--- src/rtl/branch_redirect_ctrl_pkg.sv ---
// Shared types and BTB-update entry layout for branch_redirect_ctrl.
// Entry layout, MSB to LSB: {pc, target, taken}.
package branch_redirect_ctrl_pkg;

    typedef enum logic {
        RUN      = 1'b0,
        REDIRECT = 1'b1
    } brc_state_e;

    localparam int unsigned TAKEN_OFS  = 0;
    localparam int unsigned TARGET_OFS = 1;

    function automatic int unsigned btb_entry_w(input int unsigned xlen);
        return 2 * xlen + 1;
    endfunction

    function automatic int unsigned pc_ofs(input int unsigned xlen);
        return xlen + 1;
    endfunction

endpackage

--- src/rtl/btb_update_fifo.sv ---
// Synchronous FIFO holding BTB training updates; head is read straight from
// storage registers, so a push becomes visible on the following cycle.
module btb_update_fifo #(
    parameter int unsigned WIDTH = 65,
    parameter int unsigned DEPTH = 4
) (
    input  logic             clk,
    input  logic             rst,
    input  logic             push_i,
    input  logic [WIDTH-1:0] push_data_i,
    input  logic             pop_i,
    output logic [WIDTH-1:0] head_o,
    output logic             full_o,
    output logic             empty_o
);
    localparam int unsigned AW = $clog2(DEPTH);

    logic [DEPTH-1:0][WIDTH-1:0] mem_q;
    logic [AW:0]                 wr_q, rd_q;

    always_ff @(posedge clk) begin
        if (rst) begin
            mem_q <= '0;
            wr_q  <= '0;
            rd_q  <= '0;
        end else begin
            // Push into a full FIFO is only legal alongside a pop; the slot
            // being overwritten is the one draining this cycle.
            if (push_i) begin
                mem_q[wr_q[AW-1:0]] <= push_data_i;
                wr_q                <= wr_q + 1'b1;
            end
            if (pop_i) begin
                rd_q <= rd_q + 1'b1;
            end
        end
    end

    assign head_o  = mem_q[rd_q[AW-1:0]];
    assign empty_o = (wr_q == rd_q);
    assign full_o  = (wr_q[AW] != rd_q[AW]) && (wr_q[AW-1:0] == rd_q[AW-1:0]);

endmodule

--- src/rtl/branch_redirect_ctrl.sv ---
// EX-stage branch resolution: one-cycle redirect/flush on mispredict and
// queued BTB training updates. Optional counters behind BRANCH_PERF_EN.
module branch_redirect_ctrl
    import branch_redirect_ctrl_pkg::*;
#(
    parameter int unsigned QDEPTH = 4,
    parameter int unsigned XLEN   = 32
) (
    input  logic            clk,
    input  logic            rst,
    input  logic            ex_valid,
    input  logic            ex_update_btb,
    input  logic            ex_modify_pc,
    input  logic            ex_predicted_taken,
    input  logic [XLEN-1:0] ex_pc,
    input  logic [XLEN-1:0] ex_update_pc,
    input  logic [XLEN-1:0] ex_jump_addr,
    input  logic            stall_in,
    output logic            redirect_valid,
    output logic [XLEN-1:0] redirect_pc,
    output logic            flush_if_id,
    output logic            flush_id_ex,
    output logic            stall_out,
    output logic            btb_wr_valid,
    input  logic            btb_wr_ready,
    output logic [XLEN-1:0] btb_wr_pc,
    output logic [XLEN-1:0] btb_wr_target,
    output logic            btb_wr_taken
`ifdef BRANCH_PERF_EN
    ,
    output logic [31:0]     perf_branches,
    output logic [31:0]     perf_mispredicts,
    output logic [31:0]     perf_q_stalls
`endif
);
    localparam int unsigned EW     = btb_entry_w(XLEN);
    localparam int unsigned PC_OFS = pc_ofs(XLEN);

    brc_state_e      state_q;
    logic [XLEN-1:0] redirect_pc_q;
    logic [EW-1:0]   push_data, head;
    logic            full, empty, push, pop, accept, in_run;

    assign in_run    = (state_q == RUN);
    assign pop       = btb_wr_valid & btb_wr_ready;
    assign stall_out = full & !pop & ex_valid & ex_update_btb & in_run;
    assign accept    = ex_valid & in_run & !stall_in & !stall_out;
    assign push      = accept & ex_update_btb;
    assign push_data = {ex_pc, ex_jump_addr, ex_modify_pc ^ ex_predicted_taken};

    btb_update_fifo #(
        .WIDTH (EW),
        .DEPTH (QDEPTH)
    ) u_fifo (
        .clk         (clk),
        .rst         (rst),
        .push_i      (push),
        .push_data_i (push_data),
        .pop_i       (pop),
        .head_o      (head),
        .full_o      (full),
        .empty_o     (empty)
    );

    // REDIRECT always falls back to RUN; its EX contents are wrong-path.
    always_ff @(posedge clk) begin
        if (rst) begin
            state_q       <= RUN;
            redirect_pc_q <= '0;
        end else begin
            case (state_q)
                RUN: begin
                    if (accept && ex_modify_pc) begin
                        state_q       <= REDIRECT;
                        redirect_pc_q <= ex_update_pc;
                    end
                end
                REDIRECT: state_q <= RUN;
                default:  state_q <= RUN;
            endcase
        end
    end

    assign redirect_valid = (state_q == REDIRECT);
    assign flush_if_id    = (state_q == REDIRECT);
    assign flush_id_ex    = (state_q == REDIRECT);
    assign redirect_pc    = redirect_pc_q;

    assign btb_wr_valid  = !empty;
    assign btb_wr_pc     = head[PC_OFS +: XLEN];
    assign btb_wr_target = head[TARGET_OFS +: XLEN];
    assign btb_wr_taken  = head[TAKEN_OFS];

`ifdef BRANCH_PERF_EN
    logic [31:0] perf_br_q, perf_mp_q, perf_st_q;

    always_ff @(posedge clk) begin
        if (rst) begin
            perf_br_q <= '0;
            perf_mp_q <= '0;
            perf_st_q <= '0;
        end else begin
            if (push)                   perf_br_q <= perf_br_q + 32'd1;
            if (accept && ex_modify_pc) perf_mp_q <= perf_mp_q + 32'd1;
            if (stall_out)              perf_st_q <= perf_st_q + 32'd1;
        end
    end

    assign perf_branches    = perf_br_q;
    assign perf_mispredicts = perf_mp_q;
    assign perf_q_stalls    = perf_st_q;
`endif

endmodule

--- config.mk ---
export PLATFORM = asap7
export DESIGN_NAME = branch_redirect_ctrl
export DESIGN_NICKNAME = d
export VERILOG_FILES = /design/src/rtl/branch_redirect_ctrl_pkg.sv /design/src/rtl/btb_update_fifo.sv /design/src/rtl/branch_redirect_ctrl.sv
export SDC_FILE = /design/constraint.sdc
export NUM_CORES = 1
export LEC_CHECK = 0
export ABC_AREA = 1
export BUFFER_PORTS_ARGS = -buffer_cell BUFx2_ASAP7_75t_R
export CELL_PAD_IN_SITES_DETAIL_PLACEMENT = 1
export CELL_PAD_IN_SITES_GLOBAL_PLACEMENT = 1
export CORE_ASPECT_RATIO = 1.4
export CORE_UTILIZATION = 30
export CORNER = BC
export CTS_BUF_LIST = BUFx8_ASAP7_75t_R BUFx16f_ASAP7_75t_R
export CTS_CLUSTER_SIZE = 40
export DETAILED_ROUTE_END_ITERATION = 10
export GPL_ROUTABILITY_DRIVEN = 1
export PLACE_DENSITY = 0.65
export REMOVE_ABC_BUFFERS = 1
export SETUP_SLACK_MARGIN = 15.0
export SLEW_MARGIN = 20
export SYNTH_ARGS = -nofsm -noshare
export SYNTH_HDL_FRONTEND = slang
export SYNTH_SLANG_ARGS = --single-unit
--- constraint.sdc ---
# times in ps, capacitances in fF
create_clock -name clk -period 360 [get_ports clk]
set_input_delay 54 -clock clk [delete_from_list [all_inputs] [get_ports clk]]
set_output_delay 54 -clock clk [all_outputs]
set_load 0.5 [all_outputs]
==> flow_summary.json, run 1 <==
{
  "finalSetupViolations": 0,
  "endpoint_kind": "output pin",
  "routed_wl_mm": 5.161,
  "drive_gt1_share_pct": 31.35,
  "yosysWarnings": 1,
  "final_antenna_net_count": 0,
  "routedWlPerCell_um": 2.440,
  "postLayoutCoreUtil_pct": 33.70,
  "cts.sinks": 299,
  "drcViolationCount": 0,
  "cts_max_level": 1,
  "drv_slew": 0,
  "die_x_um": 24.84,
  "synth-seq-cells": 299,
  "die_area_sq_um": 843.6,
  "rsz0062_at_grt": "yes",
  "clock_latency_ps": 68,
  "row_count": 118,
  "grt-ovfl-total": 0,
  "path_clk_slew_ps": 16,
  "antenna_cells": 0,
  "fin_ws_ps": 19.05,
  "min_period_ps": 341.0,
  "final_cell_area_sq_um": 244.7,
  "fillers": 4043,
  "initial_core_util_pct": 30.17,
  "outcome": "completed",
  "crit_type": "register to output pin",
  "tightest_slew_ps": 247.9,
  "core_area_sq_um": 726.0,
  "cts_root_buf": "BUFx8",
  "regToRegEndpoint": "u_fifo.mem_q[68]",
  "synthCells": 1702,
  "min_path_type": "input port to register",
  "pre_cts_slack_ps": 18.39,
  "grt_pass1_vias": 14700,
  "die_y_um": 33.97,
  "cp_max_fo": 68,
  "fin_tns_setup_ps": 0,
  "cts_buffers": 18,
  "crit_end": "stall_out",
  "ioPinCount": 206,
  "dr.pass1.iters": 4,
  "synthDistinctLibCells": 19,
  "cts_tree": "done",
  "area_delta_synth_final_pct": 11.72,
  "place_area_sq_um": 234.4,
  "relSlewSlack_pct": 22.53,
  "dp_hpwl_mm": 3.395,
  "powerDensity_mw_per_mm2": 11380,
  "crit_start": "u_fifo.rd_q[0]",
  "gp_congestion": 0.5447,
  "start_kind": "register",
  "layout.nets": 1974,
  "io_buffers": 205,
  "cap_violations": 0,
  "seq_area_frac_synth_pct": 39.81,
  "rr_worst_depth": 8,
  "totalPowerFinal_uw": 2784,
  "fmax_ghz": 2.933,
  "grt_pass1_wl_mm": 7.937,
  "drtIter0Drc": 259,
  "ir_drop_v": 0.003697,
  "syn_area_per_cell_sq_um": 0.1287,
  "reg2reg_setup_slack_ps": 26,
  "clockBufferDepth": 3,
  "wl_m4_um": 353,
  "hold_viol_final": 0,
  "vias_per_cell": 6.871,
  "fin_crit_sh_pct": 94.71,
  "r2r-start": "u_fifo.rd_q[1]",
  "leakagePower_uw": 0.1459,
  "m3_length_mm": 2.569,
  "track_usage_pct": 7.272,
  "wl_m2_mm": 2.060,
  "vias": 14530,
  "worstPathRequired_ps": 306,
  "skew_ps": 6.670,
  "cp.arrival_ps": 287,
  "synth.cell_area_sq_um": 219.0,
  "grt_max_degree": 69,
  "layout_common_cells": "297 x OAI21x1, 297 x DFFHQNx1, 271 x NOR2x1, 259 x AND2x2, 241 x BUFx2"
}
## report_power, final
| group | leakage (uW) | total, uW | switching, uW | internal [uW] |
|---|---|---|---|---|
| Combinational | 0.0899 | 498 | 263 | 235 |
| Sequential | 0.0493 | 1310 | 19.6 | 1290 |
| Clock | 0.00669 | 976 | 472 | 504 |
| Total | 0.146 | 2780 | 754 | 2030 |
## cell usage after synthesis
| master | number | share of area (%) |
|---|---|---|
| BUFx2 | 76 | 2.5 |
| OAI21x1 | 297 | 16 |
| AND3x1 | 1 | 0.040 |
| BUFx3 | 35 | 1.4 |
| INVx1 | 178 | 3.6 |
| AND2x2 | 259 | 10 |
| BUFx4 | 1 | 0.047 |
| NAND2x1 | 8 | 0.32 |
| DFFHQNx1 | 299 | 40 |
| AO221x1 | 65 | 4.3 |
| XOR2x2 | 5 | 0.37 |
| NOR2x1 | 272 | 11 |
| BUFx6f | 22 | 1.5 |
| AO21x1 | 66 | 2.6 |
| AOI21x1 | 104 | 5.5 |
| BUFx5 | 3 | 0.16 |
| XNOR2x2 | 2 | 0.15 |
| OA211x2 | 1 | 0.053 |
| NAND3x1 | 8 | 0.59 |
## critical path, cell delays in order (launching register included)
cell and delay, ps:
DFFHQNx2 57, BUFx5 54, XOR2x2 41, NOR2x1 14
NAND2x1 18, NOR2x1 11, BUFx2 17
## metal layers
metal,part of all wire [%],vias up,track usage [%]
M3,50,454,15.51
M5,3.4,0,1.816
M7,0,-,0
M6,0,0,0
M2,40,8162,15.75
M1,-,5805,-
M4,6.8,112,2.177
## worst min path at each step
stage | start | end | slack [ps] | depth (start not counted)
after floorplan | redirect_pc[0] | redirect_pc[0] | 35 | 1
after global placement | redirect_pc[11] | redirect_pc[11] | 36 | 1
after detailed placement | redirect_pc[26] | redirect_pc[26] | 36 | 1
after CTS | ex_jump_addr[7] | u_fifo.mem_q[203] | 0.1 | 3
after global routing | rst | u_fifo.mem_q[0] | 0.09 | 2
final | rst | u_fifo.mem_q[0] | 3 | 2
## area by class of cell
cell class	count	area [sq um]	area share, %
multi-input combinational	1090	112.7	46.07
sequential	299	87.22	35.65
timing repair buffer	283	22.96	9.385
inverter	178	7.859	3.212
tap	236	6.882	2.813
clock buffer	22	6.328	2.586
clock inverter	7	0.7144	0.2920
## metrics by stage
step / std cells / hold WS [ps]
6_report: 2115 / 2.716
3_5_place_dp: 2045 / 36.29
4_1_cts: 2112 / 0.1482
3_3_place_gp: 2045 / 35.93
5_1_grt: 2115 / 0.08963
2_1_floorplan: 1565 / 35.18
## state kept, by name (all words and copies together) (netlist names)
register	count
flush_id_ex	1
u_fifo.rd_q	3
u_fifo.wr_q	3
redirect_pc	32
u_fifo.mem_q	260
## kinds of logic (layout without fill, tap and decap cells)
kind of cell	Yosys count	after routing	share of synthesized area, %
AND/OR/NAND/NOR	548	550	22.15
AO/OA/AOI/OAI	533	533	28.37
buffers and inverters	315	490	9.153
flip-flops	299	299	39.81
XOR/XNOR	7	7	0.5126
## timing repair
| action | 4_1_cts | 5_1_grt |
|---|---|---|
| hold buffers | 36 | 0 |
| pin swaps | 1 | 2 |
| gates resized for setup | 3 | 2 |
| endpoints found under the setup margin | 36 | 43 |
| setup buffers | 1 | 2 |
| endpoints found under the hold margin | 37 | 0 |
| cloned | 1 | 1 |
No activity file was read; power rests on OpenSTA's default activity.
==> run 2: changes to the inputs <==
CORE_UTILIZATION = 50   (was 30)
PLACE_DENSITY = 0.94   (was 0.65)
==> run 2 against run 1 <==
Utilization grew 22 points; clock power is 5.1% lower; first-iteration DRC count is 5.0% higher; clock skew fell by 1.6 ps; register-to-register slack improved by 22 ps; critical path type unchanged; via count grew 2.2%; die area shrank 38%; critical path depth did not move.
==> flow_summary.json, run 2 (synthesized netlist as in run 1, its figures left out) <==
{
  "place_area_sq_um": 233.0,
  "drv_slew": 0,
  "vias_per_cell": 7.245,
  "cts_buffers": 16,
  "hold_viol_final": 0,
  "drcViolationCount": 0,
  "regToRegEndpoint": "u_fifo.mem_q[193]",
  "layout_commonest_cell": "DFFHQNx1",
  "area_delta_synth_final_pct": 10.07,
  "fin_cells": 2049,
  "crit_family": "buffers and inverters",
  "largest_reg_flops": 260,
  "cts_max_level": 1,
  "pre_cts_slack_ps": 54.09,
  "antenna_cells": 0,
  "worstPathCellList": "INVx2, BUFx6f, AO21x1, AOI21x1, AO221x1, BUFx2",
  "row_count": 91,
  "fin_ws_ps": 27.67,
  "gp_congestion": 0.5594,
  "routed_wl_mm": 4.865,
  "start_kind": "register",
  "regMostFlops": "u_fifo.mem_q",
  "io_buffers": 205,
  "leakagePower_uw": 0.1443,
  "routedWlPerCell_um": 2.374,
  "core_area_sq_um": 433.9,
  "final_antenna_net_count": 0,
  "grt_max_degree": 70,
  "outcome": "completed",
  "min_period_ps": 332.3,
  "ir_drop_v": 0.004200,
  "ioPinCount": 206,
  "initial_core_util_pct": 50.48,
  "dp_hpwl_mm": 3.262,
  "vias": 14850,
  "pwr-share-comb_pct": 18.1,
  "cp_max_fo": 29,
  "tightest_slew_ps": 130.2,
  "cts_root_buf": "BUFx8",
  "die_area_sq_um": 526.9,
  "rr_worst_depth": 8,
  "power_frac_seq_pct": 48.0,
  "wl_m2_mm": 1.756,
  "reg2reg_setup_slack_ps": 48,
  "clockBufferDepth": 3,
  "worstPathRequired_ps": 306,
  "fin_crit_sh_pct": 92.31,
  "skew_ps": 5.092,
  "grt_pass1_wl_mm": 7.610,
  "grt-ovfl-total": 0,
  "track_usage_pct": 11.00,
  "final_cell_area_sq_um": 241.1,
  "fin_tns_setup_ps": 0,
  "cp.arrival_ps": 278,
  "relSlewSlack_pct": 59.30,
  "layout_common_cells": "298 x DFFHQNx1, 297 x OAI21x1, 272 x NOR2x1, 259 x AND2x2, 228 x BUFx2",
  "r2r-start": "u_fifo.wr_q[1]",
  "powerDensity_mw_per_mm2": 11320,
  "drtIter0Drc": 272,
  "hold-path-cell-count": 3,
  "dr.pass1.iters": 6,
  "rsz0062_at_grt": "no",
  "crit_buf_inv": 3,
  "switching_share_pct": 26.89,
  "clock_latency_ps": 65,
  "finalSetupViolations": 0,
  "m3_length_mm": 2.580,
  "cts_tree": "done",
  "fmax_ghz": 3.009,
  "cts.sinks": 299,
  "whs_endpoint": "redirect_pc[13]",
  "internal_power_uw": 1996,
  "postLayoutCoreUtil_pct": 55.57,
  "place_inst": 1998,
  "crit_type": "register to output pin",
  "path_clk_slew_ps": 16,
  "cp_num_cells": 6,
  "cpMaxStageDelayCell": "DFFHQNx1",
  "grt_pass1_vias": 14920,
  "p_switching_uw": 734.0,
  "wl_m4_um": 406,
  "min_path_type": "input port to register",
  "layout.nets": 1961,
  "cts_setup_buffers": 0,
  "endpoint_kind": "output pin",
  "hp-start": "ex_update_pc[13]",
  "p_clk_share_pct": 33.9,
  "drive_gt1_share_pct": 30.80,
  "cap_violations": 0,
  "die_y_um": 26.76,
  "die_x_um": 19.69,
  "crit_path_max_incr_delay_ps": 54
}
run 2: repair_timing:
action,in CTS,in global routing
endpoints found under the hold margin,15,8
hold buffers,15,8
gates resized for setup,0,0
run 2: power groups by stage:
stage / Clock [uW] / Sequential [uW] / Combinational [uW]
CTS: 929 / 1310 / 495
global placement: 0 / 1350 / 483
global route: 960 / 1310 / 518
detailed placement: 0 / 1350 / 489
finish: 926 / 1310 / 495
floorplan: 0 / 1360 / 882
run 2: worst reg2reg max path, stage delays in order (launching register included):
cell,delay [ps]
DFFHQNx1,55
XNOR2x2,32
NAND2x1,14
OAI21x1,14
AOI21x1,49
NAND3x2,48
BUFx6f,40
AND2x2,41
NOR2x1,8
run 2: how the worst max path moves through the flow:
stage                    from                end  slack (ps)
6_report       u_fifo.rd_q[1]   btb_wr_target[0]          28
3_3_place_gp    ex_update_btb   u_fifo.mem_q[99]          61
4_1_cts        u_fifo.rd_q[1]   btb_wr_target[0]          25
3_5_place_dp   u_fifo.wr_q[1]  u_fifo.mem_q[193]          54
5_1_grt        u_fifo.rd_q[1]  btb_wr_target[12]          18
2_1_floorplan             rst     u_fifo.rd_q[1]        -994
run 2: per-stage QoR:
| step | power [uW] | hold slack [ps] |
|---|---|---|
| floorplan | 2239 | 35.18 |
| global placement | 1834 | 35.89 |
| detailed placement | 1841 | 36.23 |
| CTS | 2734 | 0.07576 |
| global route | 2788 | -1.780 |
| finish | 2730 | 2.323 |
run 2: area by class of cell:
cell class	instances	area, sq um
clock inverters	7	0.4228
fillers	2988	192.8
clock buffers	21	6.007
well taps	182	5.307
inverters	178	7.844
multi-input cells	1088	112.4
repair buffers	274	21.93
flip-flops and latches	299	87.20
run 2: routing by layer:
metal | global-route usage, % | share of wire [%]
M3 | 24.82 | 53
M6 | 0 | 0
M2 | 23.15 | 36
M7 | 0 | 0
M5 | 2.039 | 2.5
M4 | 2.963 | 8.3
==> run 3: changes to the inputs <==
CORE_UTILIZATION = 42   (was 50)
PLACE_DENSITY = 0.85   (was 0.94)
clock period = 305 ps   (was 360 ps; I/O delays follow)
==> run 3 against run 2 <==
Register-to-register slack worse by 33 ps; power increased by 20%; non-clock buffer count is 108 higher; global-route usage decreased by 1.2 points; clock skew is 1.1 ps higher; first-iteration DRC count decreased by 19%; critical path depth increased by 5; sequential cell count is the same; critical path type is now register to register; critical endpoint is now u_fifo.mem_q[63]; highest routed layer unchanged.
==> flow_summary.json, run 3 (synthesized netlist as in run 1, its figures left out) <==
{
  "path_clk_slew_ps": 19,
  "fin_ws_ps": 15.65,
  "fmax_ghz": 3.456,
  "cp_max_fo": 44,
  "drtIter0Drc": 219,
  "internal_power_uw": 2375,
  "fin_crit_sh_pct": 94.87,
  "power_frac_seq_pct": 47.1,
  "min_period_ps": 289.3,
  "hp-start": "ex_update_pc[20]",
  "cp.arrival_ps": 343,
  "grt-ovfl-total": 0,
  "final_antenna_net_count": 0,
  "layout_commonest_cell": "BUFx2",
  "tightest_slew_ps": 125.0,
  "cts_tree": "done",
  "clock_latency_ps": 66,
  "die_x_um": 21.30,
  "r2r-start": "u_fifo.rd_q[0]",
  "routed_wl_mm": 5.181,
  "io_buffers": 205,
  "powerDensity_mw_per_mm2": 12900,
  "cts_root_buf": "BUFx8",
  "rsz0062_at_grt": "yes",
  "cts_max_level": 1,
  "endpoint_kind": "register",
  "grt_pass1_wl_mm": 7.932,
  "pre_cts_slack_ps": 34.93,
  "layout_common_cells": "305 x BUFx2, 298 x DFFHQNx1, 297 x OAI21x1, 270 x NOR2x1, 241 x AND2x2",
  "finalHoldWorstSlack_ps": 3.155,
  "ioPinCount": 206,
  "p_clk_share_pct": 33.4,
  "multi_input_area_sq_um": 113.7,
  "dr.pass1.iters": 3,
  "fillers": 3384,
  "switching_share_pct": 27.57,
  "worstPathRequired_ps": 358,
  "finalSetupViolations": 0,
  "die_area_sq_um": 618.1,
  "routedWlPerCell_um": 2.382,
  "cap_violations": 0,
  "area_delta_synth_final_pct": 16.06,
  "regArea_sq_um": 87.20,
  "hold_viol_final": 0,
  "relSlewSlack_pct": 60.93,
  "track_usage_pct": 9.796,
  "drcViolationCount": 0,
  "cts.sinks": 299,
  "place_area_sq_um": 235.6,
  "initial_core_util_pct": 42.62,
  "min_path_type": "input port to register",
  "drive_gt1_share_pct": 34.85,
  "regMostFlops": "u_fifo.mem_q",
  "grt_pass1_vias": 15120,
  "final_cell_area_sq_um": 254.2,
  "postLayoutCoreUtil_pct": 49.47,
  "largest_reg_flops": 260,
  "vias": 15100,
  "crit_start": "u_fifo.rd_q[0]",
  "totalPowerFinal_uw": 3280,
  "clockBufferDepth": 3,
  "core_area_sq_um": 513.9,
  "grt_max_degree": 77,
  "antenna_cells": 0,
  "start_kind": "register",
  "pwr-share-comb_pct": 19.5,
  "crit_type": "register to register",
  "outcome": "completed",
  "vias_per_cell": 6.940,
  "leakagePower_uw": 0.1591,
  "ir_drop_v": 0.004954,
  "layout.nets": 2071,
  "skew_ps": 6.222,
  "drv_slew": 0,
  "row_count": 99,
  "dp_hpwl_mm": 3.355,
  "cts_buffers": 17,
  "p_switching_uw": 904.2,
  "die_y_um": 29.02,
  "gp_congestion": 0.5551
}
-- run 3: changes by cell type in the layout (fill, tap and decap cells not counted), moves of 5 or more --
cell,previous run,this run
AND2x2,259,241
AND2x4,0,18
BUFx12f,0,5
BUFx2,228,305
BUFx3,24,38
-- run 3: repair_timing --
action,4_1_cts,5_1_grt
pin swaps,2,17
endpoints found under the setup margin,65,117
setup buffers,4,10
hold buffers,87,13
resized for setup,9,37
cloned,2,4
hold endpoints to repair,206,32
-- run 3: path summary, 6_finish.rpt --
path                                         end  slack, ps  cells after the start
worst max-delay path            u_fifo.mem_q[63]         16                     11
worst max register to register  u_fifo.mem_q[63]         16                     11
worst min-delay path             redirect_pc[20]          3                      4
worst min register to register   redirect_pc[30]         36                      1
-- run 3: worst max-delay path, cell delays in order, from the launching register on --
cell and delay [ps]:
DFFHQNx2 50, BUFx6f 19, XNOR2x2 26, NAND2x1 12, OAI21x1 14, AOI21x1 13
BUFx6f 17, BUFx6f 13, NAND3x2 9, BUFx6f 18, AND2x2 38, NOR2x1 8
-- run 3: cell type report --
class	count	share of cell area, %
clock buffer	19	2.226
clock inverter	10	0.2983
inverter	178	3.143
multi-input combinational	1089	44.72
sequential	299	34.31
tap	198	2.271
timing repair buffer	382	13.03
-- run 3: power groups by stage --
| stage | clock network, uW | registers [uW] | logic (uW) |
|---|---|---|---|
| after floorplan | 0 | 1600 | 1040 |
| after global placement | 0 | 1600 | 577 |
| after detailed placement | 0 | 1600 | 584 |
| after CTS | 1100 | 1550 | 619 |
| after global routing | 1150 | 1540 | 672 |
| final | 1090 | 1540 | 640 |
-- run 3: through the flow --
step	TNS, ps	instances
finish	0	2175
global route	0	2175
CTS	0	2148
detailed placement	0	2026
global placement	0	2026
floorplan	-295399	1565
-- run 3: per-layer routing --
| layer | routed length, um | vias to the layer above | global-route usage [%] |
|---|---|---|---|
| M6 | 0 | 0 | 0 |
| M2 | 1939 | 8409 | 20.84 |
| M7 | 0 | - | 0 |
| M1 | - | 5999 | - |
| M5 | 117 | 0 | 1.684 |
| M3 | 2729 | 590 | 22.06 |
| M4 | 394 | 97 | 2.645 |
